===== src/rtl/accumulator_bank.sv =====
// Multi-channel signed accumulator bank with valid/ready request and result streams,
// optional saturation and per-channel sticky overflow flags.
module accumulator_bank #(
    parameter int WIDTH    = 64,
    parameter int CHANNELS = 4,
    parameter bit SATURATE = 1'b1,
    localparam int CH_W    = $clog2(CHANNELS)
) (
    input  logic                clock,
    input  logic                reset,
    input  logic                in_valid,
    output logic                in_ready,
    input  logic [CH_W-1:0]     in_ch,
    input  logic [1:0]          in_op,
    input  logic [WIDTH-1:0]    in_data,
    output logic                out_valid,
    input  logic                out_ready,
    output logic [CH_W-1:0]     out_ch,
    output logic [WIDTH-1:0]    out_data,
    output logic                out_ovf,
    output logic [CHANNELS-1:0] ovf_flags
);

    typedef enum logic [1:0] {
        OP_ADD   = 2'b00,
        OP_SUB   = 2'b01,
        OP_LOAD  = 2'b10,
        OP_CLEAR = 2'b11
    } op_e;

    localparam logic [WIDTH-1:0] MAX_VAL = {1'b0, {(WIDTH-1){1'b1}}};
    localparam logic [WIDTH-1:0] MIN_VAL = {1'b1, {(WIDTH-1){1'b0}}};

    logic [WIDTH-1:0] acc [CHANNELS];

    op_e              op;
    logic             accept;
    logic             ch_ok;
    logic [WIDTH-1:0] cur;
    logic [WIDTH:0]   ext_sum;
    logic             arith_ovf;
    logic [WIDTH-1:0] arith_val;
    logic [WIDTH-1:0] new_val;
    logic             new_ovf;

    assign in_ready = !out_valid || out_ready;
    assign accept   = in_valid && in_ready;
    assign op       = op_e'(in_op);

    // Datapath: one read-modify-write per cycle, so back-to-back requests need no bypass.
    always_comb begin
        // NOTE: every signal gets a default first so no path can infer a latch.
        ch_ok     = (32'(in_ch) < CHANNELS);
        cur       = '0;
        ext_sum   = '0;
        arith_ovf = 1'b0;
        arith_val = '0;
        new_val   = '0;
        new_ovf   = 1'b0;

        if (ch_ok) begin
            cur = acc[in_ch];
        end

        if (op == OP_SUB) begin
            ext_sum = {cur[WIDTH-1], cur} - {in_data[WIDTH-1], in_data};
        end else begin
            ext_sum = {cur[WIDTH-1], cur} + {in_data[WIDTH-1], in_data};
        end

        arith_ovf = ext_sum[WIDTH] ^ ext_sum[WIDTH-1];
        if (arith_ovf && SATURATE) begin
            arith_val = ext_sum[WIDTH] ? MIN_VAL : MAX_VAL;
        end else begin
            arith_val = ext_sum[WIDTH-1:0];
        end

        if (ch_ok) begin
            unique case (op)
                OP_ADD, OP_SUB: begin
                    new_val = arith_val;
                    new_ovf = arith_ovf;
                end
                OP_LOAD:  new_val = in_data;
                OP_CLEAR: new_val = '0;
                default:  new_val = '0;
            endcase
        end
    end

    always_ff @(posedge clock) begin
        if (!reset) begin
            // NOTE: the accumulator array is reset explicitly because the bank must read 0 after reset.
            for (int i = 0; i < CHANNELS; i++) begin
                acc[i] <= '0;
            end
            ovf_flags <= '0;
            out_valid <= 1'b0;
            out_ch    <= '0;
            out_data  <= '0;
            out_ovf   <= 1'b0;
        end else begin
            // NOTE: non-blocking assignments so every register samples pre-edge values.
            if (accept) begin
                if (ch_ok) begin
                    acc[in_ch] <= new_val;
                    if (op == OP_CLEAR) begin
                        ovf_flags[in_ch] <= 1'b0;
                    end else if (new_ovf) begin
                        ovf_flags[in_ch] <= 1'b1;
                    end
                end
                out_valid <= 1'b1;
                out_ch    <= in_ch;
                out_data  <= new_val;
                out_ovf   <= new_ovf;
            end else if (out_ready) begin
                out_valid <= 1'b0;
            end
        end
    end

endmodule


===== config.mk =====
export PLATFORM = asap7
export DESIGN_NAME = accumulator_bank
export DESIGN_NICKNAME = d
export VERILOG_FILES = /design/src/rtl/accumulator_bank.sv
export SDC_FILE = /design/constraint.sdc
export NUM_CORES = 1
export LEC_CHECK = 0
export ABC_AREA = 1
export BUFFER_PORTS_ARGS = -buffer_cell BUFx3_ASAP7_75t_R
export CAP_MARGIN = 30
export CORE_MARGIN = 1.5
export CORE_UTILIZATION = 55
export CORNER = WC
export CTS_CLUSTER_SIZE = 12
export DETAILED_ROUTE_END_ITERATION = 8
export PLACE_DENSITY_LB_ADDON = 0.15
export SYNTH_ARGS = -nofsm -noshare
export SYNTH_HDL_FRONTEND = slang
export SYNTH_SLANG_ARGS = --single-unit

===== constraint.sdc =====
# times in ps, capacitances in fF
create_clock -name clock -period 1248 [get_ports clock]
set_clock_uncertainty 10 [all_clocks]
set_input_delay 62.4 -clock clock [delete_from_list [all_inputs] [get_ports clock]]
set_output_delay 62.4 -clock clock [all_outputs]
set_load 2 [all_outputs]

# After elaboration in Yosys (flattened, before gate mapping)
# Memories as Yosys holds them, arrays and structs flattened.
# Index checks and enable logic that the tools add are counted.
[word_totals]
ff_bits = 72
ramBits = 256
inputBits = 72
word_cells = 45
memories = 1
[classes]
addsub = 2
n_lt_le_gt_ge = 2
eq_ne = 3
n_mux = 18
bitwise_logic = 4
n_reduce_logical = 10
[mem_list]
columns = ["memory", "depth", "word_bits", "rd", "rd_ports_with_merged_regs", "wr", "line", "rtl"]
rows = [
  ["acc", 4, 64, 1, 0, 4, "34", "logic [WIDTH-1:0] acc [CHANNELS];"],
]
[ops]
columns = ["op", "count"]
rows = [
  ["2-to-1 mux 64 bit", 3],
  ["case mux 64 bit (3 select lines)", 1],
  ["adder 64 x 64 -> 65 bit", 1],
  ["2-to-1 mux 65 bit", 1],
  ["subtractor 64 x 64 -> 65 bit", 1],
  ["OR reduction 64 bit", 1],
  ["2-to-1 mux 1 bit", 9],
  ["2-to-1 mux 4 bit", 2],
  ["bitwise AND 4 bit", 1],
  ["equality test 2 bit (second input constant)", 2],
  ["inverter 4 bit", 1],
  ["OR 4 bit", 1],
  ["nonzero test 2 bit", 2],
  ["< comparator 2 x 3 -> 1 bit (second input constant)", 1],
  ["demux 1 bit (select 2 bit)", 1],
  ["equality test 2 x 1 -> 1 bit (second input constant)", 1],
  ["greater-or-equal comparator 2 x 1 -> 1 bit (second input constant)", 1],
  ["logical AND 1 bit", 2],
  ["logical NOT 2 bit", 1],
  ["2-to-1 mux 2 bit", 1],
  ["AND reduction 2 bit", 1],
  ["OR reduction 2 bit", 1],
  ["logical NOT 1 bit", 1],
  ["logical OR 1 bit", 1],
  ["bitwise XOR 1 bit", 1],
]

# Logic depth before layout (Yosys ltp)
# Gate-level depths: netlist of run 1.
[logic_depth]
depth_word = 8
mapped_depth = 28
depth_no_buf = 26

# Worst setup path after synthesis of run 1
# No wires, ideal clock.
[synth_path]
path_kind = "input to register"
start = "input port in_ch[0]"
end = "memory acc[0][37]"
t_arrival_ps = 991.6
required_ps = 1208.2
slack_ps = 216.7
stages = 27
path_cell_list = "BUFx3 -> NAND2x1 -> INVx1 -> BUFx2 -> BUFx2 -> AOI22x1 -> NAND2x1 -> NOR2x1 -> INVx1 -> FAx1 -> MAJx2 -> OAI21x1 -> AND2x2 -> INVx1 -> AOI21x1 -> NAND2x1 -> OAI21x1 -> NAND2x1 -> AOI21x1 -> NAND2x1 -> NAND3x1 -> NAND2x2 -> NAND2x1 -> BUFx2 -> OAI21x1 -> NOR2x1 -> OAI22x1"
[synth_rtl]
columns = ["item", "line", "rtl"]
rows = [
  ["from (decl)", "13", "input logic [CH_W-1:0] in_ch,"],
  ["to (decl)", "34", ""],
]

==> results of run 1 <==
flip-flops by register name, summed over array words and instances, names as in the netlist:
name	count
acc	256
out_ch	2
out_data	64
out_valid	1
out_ovf	1
ovf_flags	4
metrics by stage:
stage | utilization | std cells | power, mW | worst slack (ps)
5_1_grt | 0.5902 | 3723 | 0.7252 | 112.6
6_report | 0.5902 | 3723 | 0.7072 | 129.3
2_1_floorplan | - | 3387 | 0.4514 | 216.7
3_3_place_gp | 0.5735 | 3665 | 0.4877 | 78.60
3_5_place_dp | 0.5735 | 3665 | 0.4895 | 65.62
4_1_cts | 0.5901 | 3722 | 0.7074 | 173.7
worst max-delay path, delay by kind of cell:
kind,cells,cell delay (ps)
compound gates,6,245
simple gates,13,559
buf+inv,7,326
cell type report:
class                   count  area, sq um  area share
multi-input cells        2294        249.9      0.6122
flip-flops and latches    328        95.64      0.2343
inverters                 611        27.16     0.06655
repair buffers            213        18.59     0.04555
clock buffers              31        9.506     0.02329
well taps                 243        7.086     0.01736
clock inverters             3       0.2916   0.0007144
synth_stat cells (3+ instances only):
cell      number
AND2x2       109
MAJx2          7
AND3x1        72
BUFx4f         3
AO21x1        79
NOR2x2         7
OA22x2        22
AOI22x1       32
AOI21x1      188
OAI22x1      139
XOR2x2        69
NAND3x1       59
OR3x1         17
BUFx4          3
NOR3x1        25
AND4x1         6
NAND2x1      472
OA21x2        30
OR2x2         13
NAND2x2        7
BUFx2        129
INVx1        608
AO221x1        8
AO22x1        18
BUFx6f         6
NOR2x1       385
OAI21x1      476
AOI211x1       3
BUFx3         13
XNOR2x2       32
DFFHQNx1     328
AOI221x1      13
metal layers:
metal | vias up | share of wire
M1 | 11040 | -
M2 | 16120 | 0.36
M3 | 2059 | 0.48
M4 | 228 | 0.14
M5 | 12 | 0.021
M6 | 0 | 0.0013
M7 | - | 0
what timing repair did:
action / CTS / global route
hold buffers: 23 / 1
endpoints found under the setup margin: 0 / 0
endpoints found under the hold margin: 36 / 1
worst paths after layout:
kind / slack, ps / start / to / cells after the start
max: 129 / in_op[0] / acc[0][35] / 26
max reg2reg: 218 / acc[3][0] / acc[0][35] / 23
min reg2reg: 67 / out_data[10] / out_data[10] / 1
min: 9 / in_data[36] / out_data[36] / 6
kinds of logic (layout without fill, tap and decap cells):
group                      Yosys count  after routing
xor gates and xnor gates           101            101
DFF                                328            328
buffers and inverters              765            858
AOI/OAI and AO/OA                 1010           1010
and+or+nand+nor                   1175           1175
adders and majority gates            8              8
power groups by stage:
stage	clock, mW	combinational [mW]	sequential, mW
2_1_floorplan	0	0.169	0.283
3_3_place_gp	0	0.204	0.284
3_5_place_dp	0	0.206	0.284
4_1_cts	0.223	0.207	0.277
5_1_grt	0.231	0.217	0.277
6_report	0.222	0.209	0.277
==> results.toml, run 1 <==
[run_status]
run_status = "finished, final reports clean"

[synthesis]
yosys_warnings = 1
synth-xor-area-share = 0.04214
synth_area_leader_cell = "DFFHQNx1"
synth_compound_area_frac = 0.3187
synthSimpleGateAreaFrac = 0.2863
ys.flop_type = "DFFHQNx1"
syn_area_sq_um = 384.4
synthTopCellsByArea = "DFFHQNx1, OAI21x1, NAND2x1"
syn-num-nets = 3460
ys_ff_latch = 328
synth-adder-area-share = 0.002921
ys_async_sr_fraction = 0
synth_top_area_frac = 0.2488
synth_seq_area_share = 0.2488
synth_cells = 3387
syn_avg_cell_area_sq_um = 0.1135
synth_comb_area_leader = "compound AO/OA/AOI/OAI gates"
yosys.cell_types.count = 38

[critical_path]
crit_required_ps = 1359
cp_slowest_cell = "BUFx5"
startpoint_type = "primary input"
cp_max_fo = 43
end_kind = "flip-flop"
critPathArrivalTime_ps = 1230
path_common_cell = "NOR2x1"
crit_type = "primary input to flip-flop"
slowest_delay_ps = 108

[detailed_routing]
ant_nets = 0
m3_length_um = 5022
drt_iter0_drc = 487
drc = 0
wl_m4_um = 1428
wl_per_cell_um = 2.811
drt_wl_total_um = 10470
vias = 29460
dr.pass1.iters = 4
wl_m2_um = 3780
viasPerCell = 7.914

[timing]
tightest_slew_ps = 271.2
setup_tns_ps = 0
holdWs_ps = 8.787
drv_slew = 0
hold_violations = 0
period_needed_ps = 1119
fmax_mhz = 893.9
finalSetupViolations = 0
finalCritPeriodShare = 0.8964
rsz0062_at_grt = "no"
slew_headroom = 0.1524

[power_and_ir_drop]
seqPwrFrac = 0.391
p_per_area_nw_per_um2 = 1733
peakVddDrop_uv = 1245
p_leak_nw = 4923
sw_frac_of_total = 0.3326
power_frac_clock = 0.314
power.share.combinational = 0.295
p_int_mw = 0.4670
p_switching_mw = 0.2352

[global_route]
grtUsagem2 = 0.3386
grt_max_degree = 61
overflow = 0
grt.busiest_layer = "M2"
grt_pass1_wl_um = 15310
grt_use_total = 0.1416
grt_pass1_vias = 26510
grt_use_m4 = 0.03902
grtUsagem3 = 0.2894

[layout]
drive_above_1_share = 0.1603
most-common-layout-cells = "INVx1, OAI21x1, NAND2x1, NOR2x1, DFFHQNx1"
areaGrowthSynthToFinish_pct = 6.179
stdcell_area_sq_um = 408.2
n_antenna_cell = 0
final_common_cell = "INVx1"
final_nets = 3552
fillers = 3843

[clock_tree]
ctsLongestPathBuffers = 3
clk_latency_ps = 152
cts_sinks = 328
cts_made_buffers = 31
clk_pin_slew_worst_paths_ps = 20
htreeDepth = 1
cts-root-buf = "BUFx8"
cts_setup_buffers = 0
cts_resized = 0
cts_tree = "built"

[place]
place_area_sq_um = 396.6
gp_congestion = 0.6742
hpwl_um = 8201
io_buffer_count = 144

[die]
die_h_um = 29.44
initial_core_util = 0.5558
die_w_um = 29.44
ios = 145
rows = 97
die-area_sq_um = 866.5
core-area_sq_um = 691.6

[hold_path]
hold_path_class = "primary input to flip-flop"

[job]
cap_viol_max_count = 0
No activity file was read; power rests on OpenSTA's default activity.
==> run 2: changes to the inputs <==
--- a/config.mk
+++ b/config.mk
@@ -8,8 +8,10 @@
 export ABC_AREA = 1
 export BUFFER_PORTS_ARGS = -buffer_cell BUFx3_ASAP7_75t_R
 export CAP_MARGIN = 30
+export CELL_PAD_IN_SITES_DETAIL_PLACEMENT = 1
+export CELL_PAD_IN_SITES_GLOBAL_PLACEMENT = 2
 export CORE_MARGIN = 1.5
-export CORE_UTILIZATION = 55
+export CORE_UTILIZATION = 40
 export CORNER = WC
 export CTS_CLUSTER_SIZE = 12
 export DETAILED_ROUTE_END_ITERATION = 8
==> run 2 against run 1 <==
  * Global-route usage decreased by 2.0 points
  * Register-to-register slack got worse by 31 ps
  * Hold slack improved by 0.36 ps
  * Power increased by 1.5%
  * Cell count increased by 2.1%
  * Highest routed layer is now M5
==> results.toml, run 2 (synthesized netlist as in run 1, its figures left out) <==
[die]
initial_core_util = 0.4036
die_w_um = 34
core-area_sq_um = 952.4
rows = 114
die_h_um = 34
ios = 145
die-area_sq_um = 1156

[layout]
most-common-layout-cells = "INVx1, OAI21x1, NAND2x1, NOR2x1, DFFHQNx1"
drive_above_1_share = 0.1685
regMostFlops = "acc"
final_nets = 3586
stdcell_area_sq_um = 412.6
areaGrowthSynthToFinish_pct = 7.347
largestRegisters = "acc: 256 flops, out_data: 64 flops, ovf_flags: 4 flops"
largest_reg_flops = 256
final_common_cell = "INVx1"
n_antenna_cell = 0

[place]
place_area_sq_um = 398.7
io_buffer_count = 144
gp_congestion = 0.6200
hpwl_um = 9545

[global_route]
grt_max_degree = 50
grt.busiest_layer = "M2"
grtUsagem2 = 0.3013
overflow = 0
grt_use_m4 = 0.02642
grt_use_total = 0.1217
grt_pass1_wl_um = 17140
grtUsagem3 = 0.2467
grt_pass1_vias = 27530

[detailed_routing]
vias = 29910
viasPerCell = 7.871
drc = 0
wl_per_cell_um = 3.166
ant_nets = 0
dr.pass1.iters = 6
drt_iter0_drc = 363
drt_wl_total_um = 12030

[timing]
setup_tns_ps = 0
rsz0062_at_grt = "no"
finalCritPeriodShare = 0.8710
finalSetupViolations = 0
hold_violations = 0
tightest_slew_ps = 259.4
period_needed_ps = 1087
fmax_mhz = 920.0
drv_slew = 0
slew_headroom = 0.1893

[critical_path]
crit_type = "primary input to flip-flop"
r2r_setup_slack_ps = 187
crit_required_ps = 1375
critPathArrivalTime_ps = 1214
end_kind = "flip-flop"
cp_max_fo = 32
startpoint_type = "primary input"

[run_status]
run_status = "finished, final reports clean"

[power_and_ir_drop]
p_leak_nw = 4975
p_per_area_nw_per_um2 = 1740
power_mw = 0.7181
peakVddDrop_uv = 844.4

[clock_tree]
clk_latency_ps = 156
clk_pin_slew_worst_paths_ps = 19
cts_sinks = 328
cts_tree = "built"
ctsLongestPathBuffers = 3
htreeDepth = 1
cts_made_buffers = 31
cts_resized = 0
cts-root-buf = "BUFx8"

[job]
cap_viol_max_count = 0

[hold_path]
hold_path_class = "primary input to flip-flop"
==> run 2: layer usage <==
metal  part of all wire  routed length, um
M2                 0.42               5041
M3                 0.48               5759
M6                    0                  0
M7                    0                  0
M5                0.017                202
M4                0.085               1027
==> run 2: critical path, cell delays in order <==
cell	delay [ps]
BUFx2	20
BUFx3	30
INVx1	28
NAND2x1	47
NOR2x1	63
AOI21x1	84
NOR2x1	64
NAND2x1	61
NAND2x1	25
AOI21x1	38
NOR2x1	52
NAND2x1	49
OAI21x1	32
AOI21x1	35
NOR2x1	28
NOR2x1	27
INVx1	26
NAND2x1	22
NAND2x1	18
OAI21x1	26
NAND2x2	31
NAND2x1	66
BUFx6f	73
AOI21x1	70
AO22x1	59
BUFx2	30
==> run 2: power by group <==
part	internal (mW)	switching, mW
sequential	0.268	0.00809
combinational	0.0712	0.138
clock	0.132	0.0964
total	0.471	0.243
==> run 2: layout make-up <==
type	instances	area (sq um)
fill	6365	539.8
clock inverter	2	0.5395
inverter	611	27.18
multi-input combinational	2294	249.9
timing repair buffer	247	21.45
clock buffer	32	9.623
tap	286	8.340
sequential	328	95.64
==> run 2: final timing paths <==
check,end,cells past startpoint,from
worst max-delay path,out_ovf,26,in_data[2]
worst min-delay path,out_data[4],6,in_data[4]
worst max register to register,out_ovf,23,acc[1][0]
worst min register to register,out_data[19],1,out_data[19]
==> run 2: metrics by stage <==
step | std cells | hold slack, ps | utilization | worst slack, ps
floorplan | 3387 | 57.37 | - | 216.7
global placement | 3714 | 66.23 | 0.4186 | 83.60
detailed placement | 3714 | 67.22 | 0.4186 | 77.59
CTS | 3800 | 0.2272 | 0.4333 | 196.5
global route | 3800 | 3.389 | 0.4333 | 141.2
finish | 3800 | 9.146 | 0.4333 | 161.0
==> run 2: what timing repair did <==
action	4_1_cts	5_1_grt
setup buffers	0	0
endpoints found under the hold margin	81	0
hold buffers	52	0
==> run 3: changes to the inputs <==
--- a/config.mk
+++ b/config.mk
@@ -7,12 +7,13 @@
 export LEC_CHECK = 0
 export ABC_AREA = 1
 export BUFFER_PORTS_ARGS = -buffer_cell BUFx3_ASAP7_75t_R
-export CAP_MARGIN = 30
+export CAP_MARGIN = 15
 export CELL_PAD_IN_SITES_DETAIL_PLACEMENT = 1
 export CELL_PAD_IN_SITES_GLOBAL_PLACEMENT = 2
 export CORE_MARGIN = 1.5
-export CORE_UTILIZATION = 40
+export CORE_UTILIZATION = 41
 export CORNER = WC
+export CTS_BUF_LIST = BUFx4_ASAP7_75t_R BUFx8_ASAP7_75t_R
 export CTS_CLUSTER_SIZE = 12
 export DETAILED_ROUTE_END_ITERATION = 8
 export PLACE_DENSITY_LB_ADDON = 0.15
==> run 3 against run 2 <==
  * Sequential power about the same
  * Non-clock buffer count decreased by 33
  * First-iteration DRC count increased by 14%
  * Sequential share of layout area increased by 0.079 points
  * Critical path depth unchanged
  * Largest cell class unchanged
==> results.toml, run 3 (synthesized netlist as in run 1, its figures left out) <==
[layout]
regMostFlops = "acc"
final_nets = 3565
most-common-layout-cells = "INVx1, OAI21x1, NAND2x1, NOR2x1, DFFHQNx1"
fillers = 6237
largestRegisters = "acc: 256 flops, out_data: 64 flops, ovf_flags: 4 flops"
stdcell_area_sq_um = 411.2
n_antenna_cell = 0
largest_reg_flops = 256
areaGrowthSynthToFinish_pct = 6.983
drive_above_1_share = 0.1706
final_common_cell = "INVx1"

[clock_tree]
clk_latency_ps = 127
clk_pin_slew_worst_paths_ps = 21
cts_tree = "built"
ctsLongestPathBuffers = 3
cts_sinks = 328
cts_setup_buffers = 0
htreeDepth = 2
hold_buffers = 12
cts_made_buffers = 43
cts_resized = 0
cts-root-buf = "BUFx8"

[global_route]
grt.busiest_layer = "M2"
grt_pass1_wl_um = 17130
grt_pass1_vias = 27670
grt_use_total = 0.1253
grtUsagem3 = 0.2579
grt_max_degree = 60
grtUsagem2 = 0.3055
overflow = 0
grt_use_m4 = 0.02693

[timing]
setup_tns_ps = 0
holdWs_ps = 20.59
finalSetupViolations = 0
fmax_mhz = 906.9
tightest_slew_ps = 253.5
rsz0062_at_grt = "no"
slew_headroom = 0.2079
drv_slew = 0
hold_violations = 0
period_needed_ps = 1103
finalCritPeriodShare = 0.8836

[die]
die-area_sq_um = 1130
die_w_um = 33.62
core-area_sq_um = 924.3
die_h_um = 33.62
initial_core_util = 0.4159
rows = 112
ios = 145

[power_and_ir_drop]
peakVddDrop_uv = 685.8
p_per_area_nw_per_um2 = 1722
p_leak_nw = 4931
sw_frac_of_total = 0.3359
seqPwrFrac = 0.390
power.share.combinational = 0.299
power_frac_clock = 0.311
p_switching_mw = 0.2379
p_int_mw = 0.4654

[critical_path]
startpoint_type = "primary input"
end_kind = "flip-flop"
crit_type = "primary input to flip-flop"
critPathArrivalTime_ps = 1183
crit_required_ps = 1328
cp_max_fo = 30

[detailed_routing]
ant_nets = 0
viasPerCell = 7.837
wl_per_cell_um = 3.153
dr.pass1.iters = 4
drt_wl_total_um = 11990
vias = 29810
drc = 0
drt_iter0_drc = 414

[hold_path]
hold_path_class = "primary input to flip-flop"

[place]
io_buffer_count = 144
hpwl_um = 9495
gp_congestion = 0.6237
place_area_sq_um = 399.1

[run_status]
run_status = "finished, final reports clean"

[job]
cap_viol_max_count = 0
-- run 3: cell count changes in the layout (fill, tap and decap cells not counted), moves of 2 or more --
cell     delta
BUFx3       -5
BUFx16f    -28
BUFx8      +50
BUFx4      +13
INVx2       +7
BUFx6f      +2
BUFx2      -29
-- run 3: worst paths after layout --
check,start,end,slack (ps),cells past startpoint
setup / recovery,in_data[1],acc[0][15],145,26
hold / removal,in_valid,out_valid,21,4
setup reg to reg,acc[2][0],acc[0][15],228,23
hold reg to reg,out_data[17],out_data[17],67,1
-- run 3: power groups by stage --
stage,clock network [mW],logic [mW],registers [mW]
finish,0.221,0.212,0.276
global route,0.233,0.221,0.277
CTS,0.223,0.211,0.276
detailed placement,0,0.210,0.284
global placement,0,0.208,0.284
floorplan,0,0.169,0.283
-- run 3: cell type report --
type,count,area (sq um),share of cell area
clock buffers,66,10.60,0.02577
clock inverters,10,0.6853,0.001666
inverters,611,27.18,0.06609
multi-input cells,2294,249.9,0.6076
flip-flops and latches,328,95.64,0.2326
well taps,281,8.194,0.01992
repair buffers,214,19.07,0.04637
-- run 3: worst max-delay path, cell delays in order --
cell and delay (ps):
BUFx2 24, BUFx3 32, NOR2x2 31, NAND2x2 34
NOR2x2 41, NAND2x1 39, OAI21x1 73, BUFx2 68
XNOR2x2 63, OR2x2 46, NAND2x1 42, NOR2x1 38
INVx1 31, NOR2x1 31, NAND2x1 37, NOR2x1 23
NAND2x1 45, AOI21x1 40, NAND2x1 29, NAND3x1 25
NAND2x2 42, OAI21x1 32, BUFx5 66, NOR2x1 58
NOR2x1 49, OAI22x1 28
-- run 3: metal layers --
| layer | wire length, um | vias to the layer above |
|---|---|---|
| M5 | 205 | 0 |
| M7 | 0 | - |
| M4 | 1042 | 170 |
| M2 | 4954 | 17130 |
| M3 | 5791 | 1420 |
| M6 | 0 | 0 |
| M1 | - | 11100 |
-- run 3: stage by stage --
| step | setup WS [ps] | util | power [mW] | cells |
|---|---|---|---|---|
| after floorplan | 216.7 | - | 0.4514 | 3387 |
| after global placement | 88.42 | 0.4318 | 0.4924 | 3716 |
| after detailed placement | 70.44 | 0.4318 | 0.4944 | 3716 |
| after CTS | 177.6 | 0.4449 | 0.7110 | 3804 |
| after global routing | 115.2 | 0.4449 | 0.7304 | 3804 |
| final | 145.3 | 0.4449 | 0.7083 | 3804 |
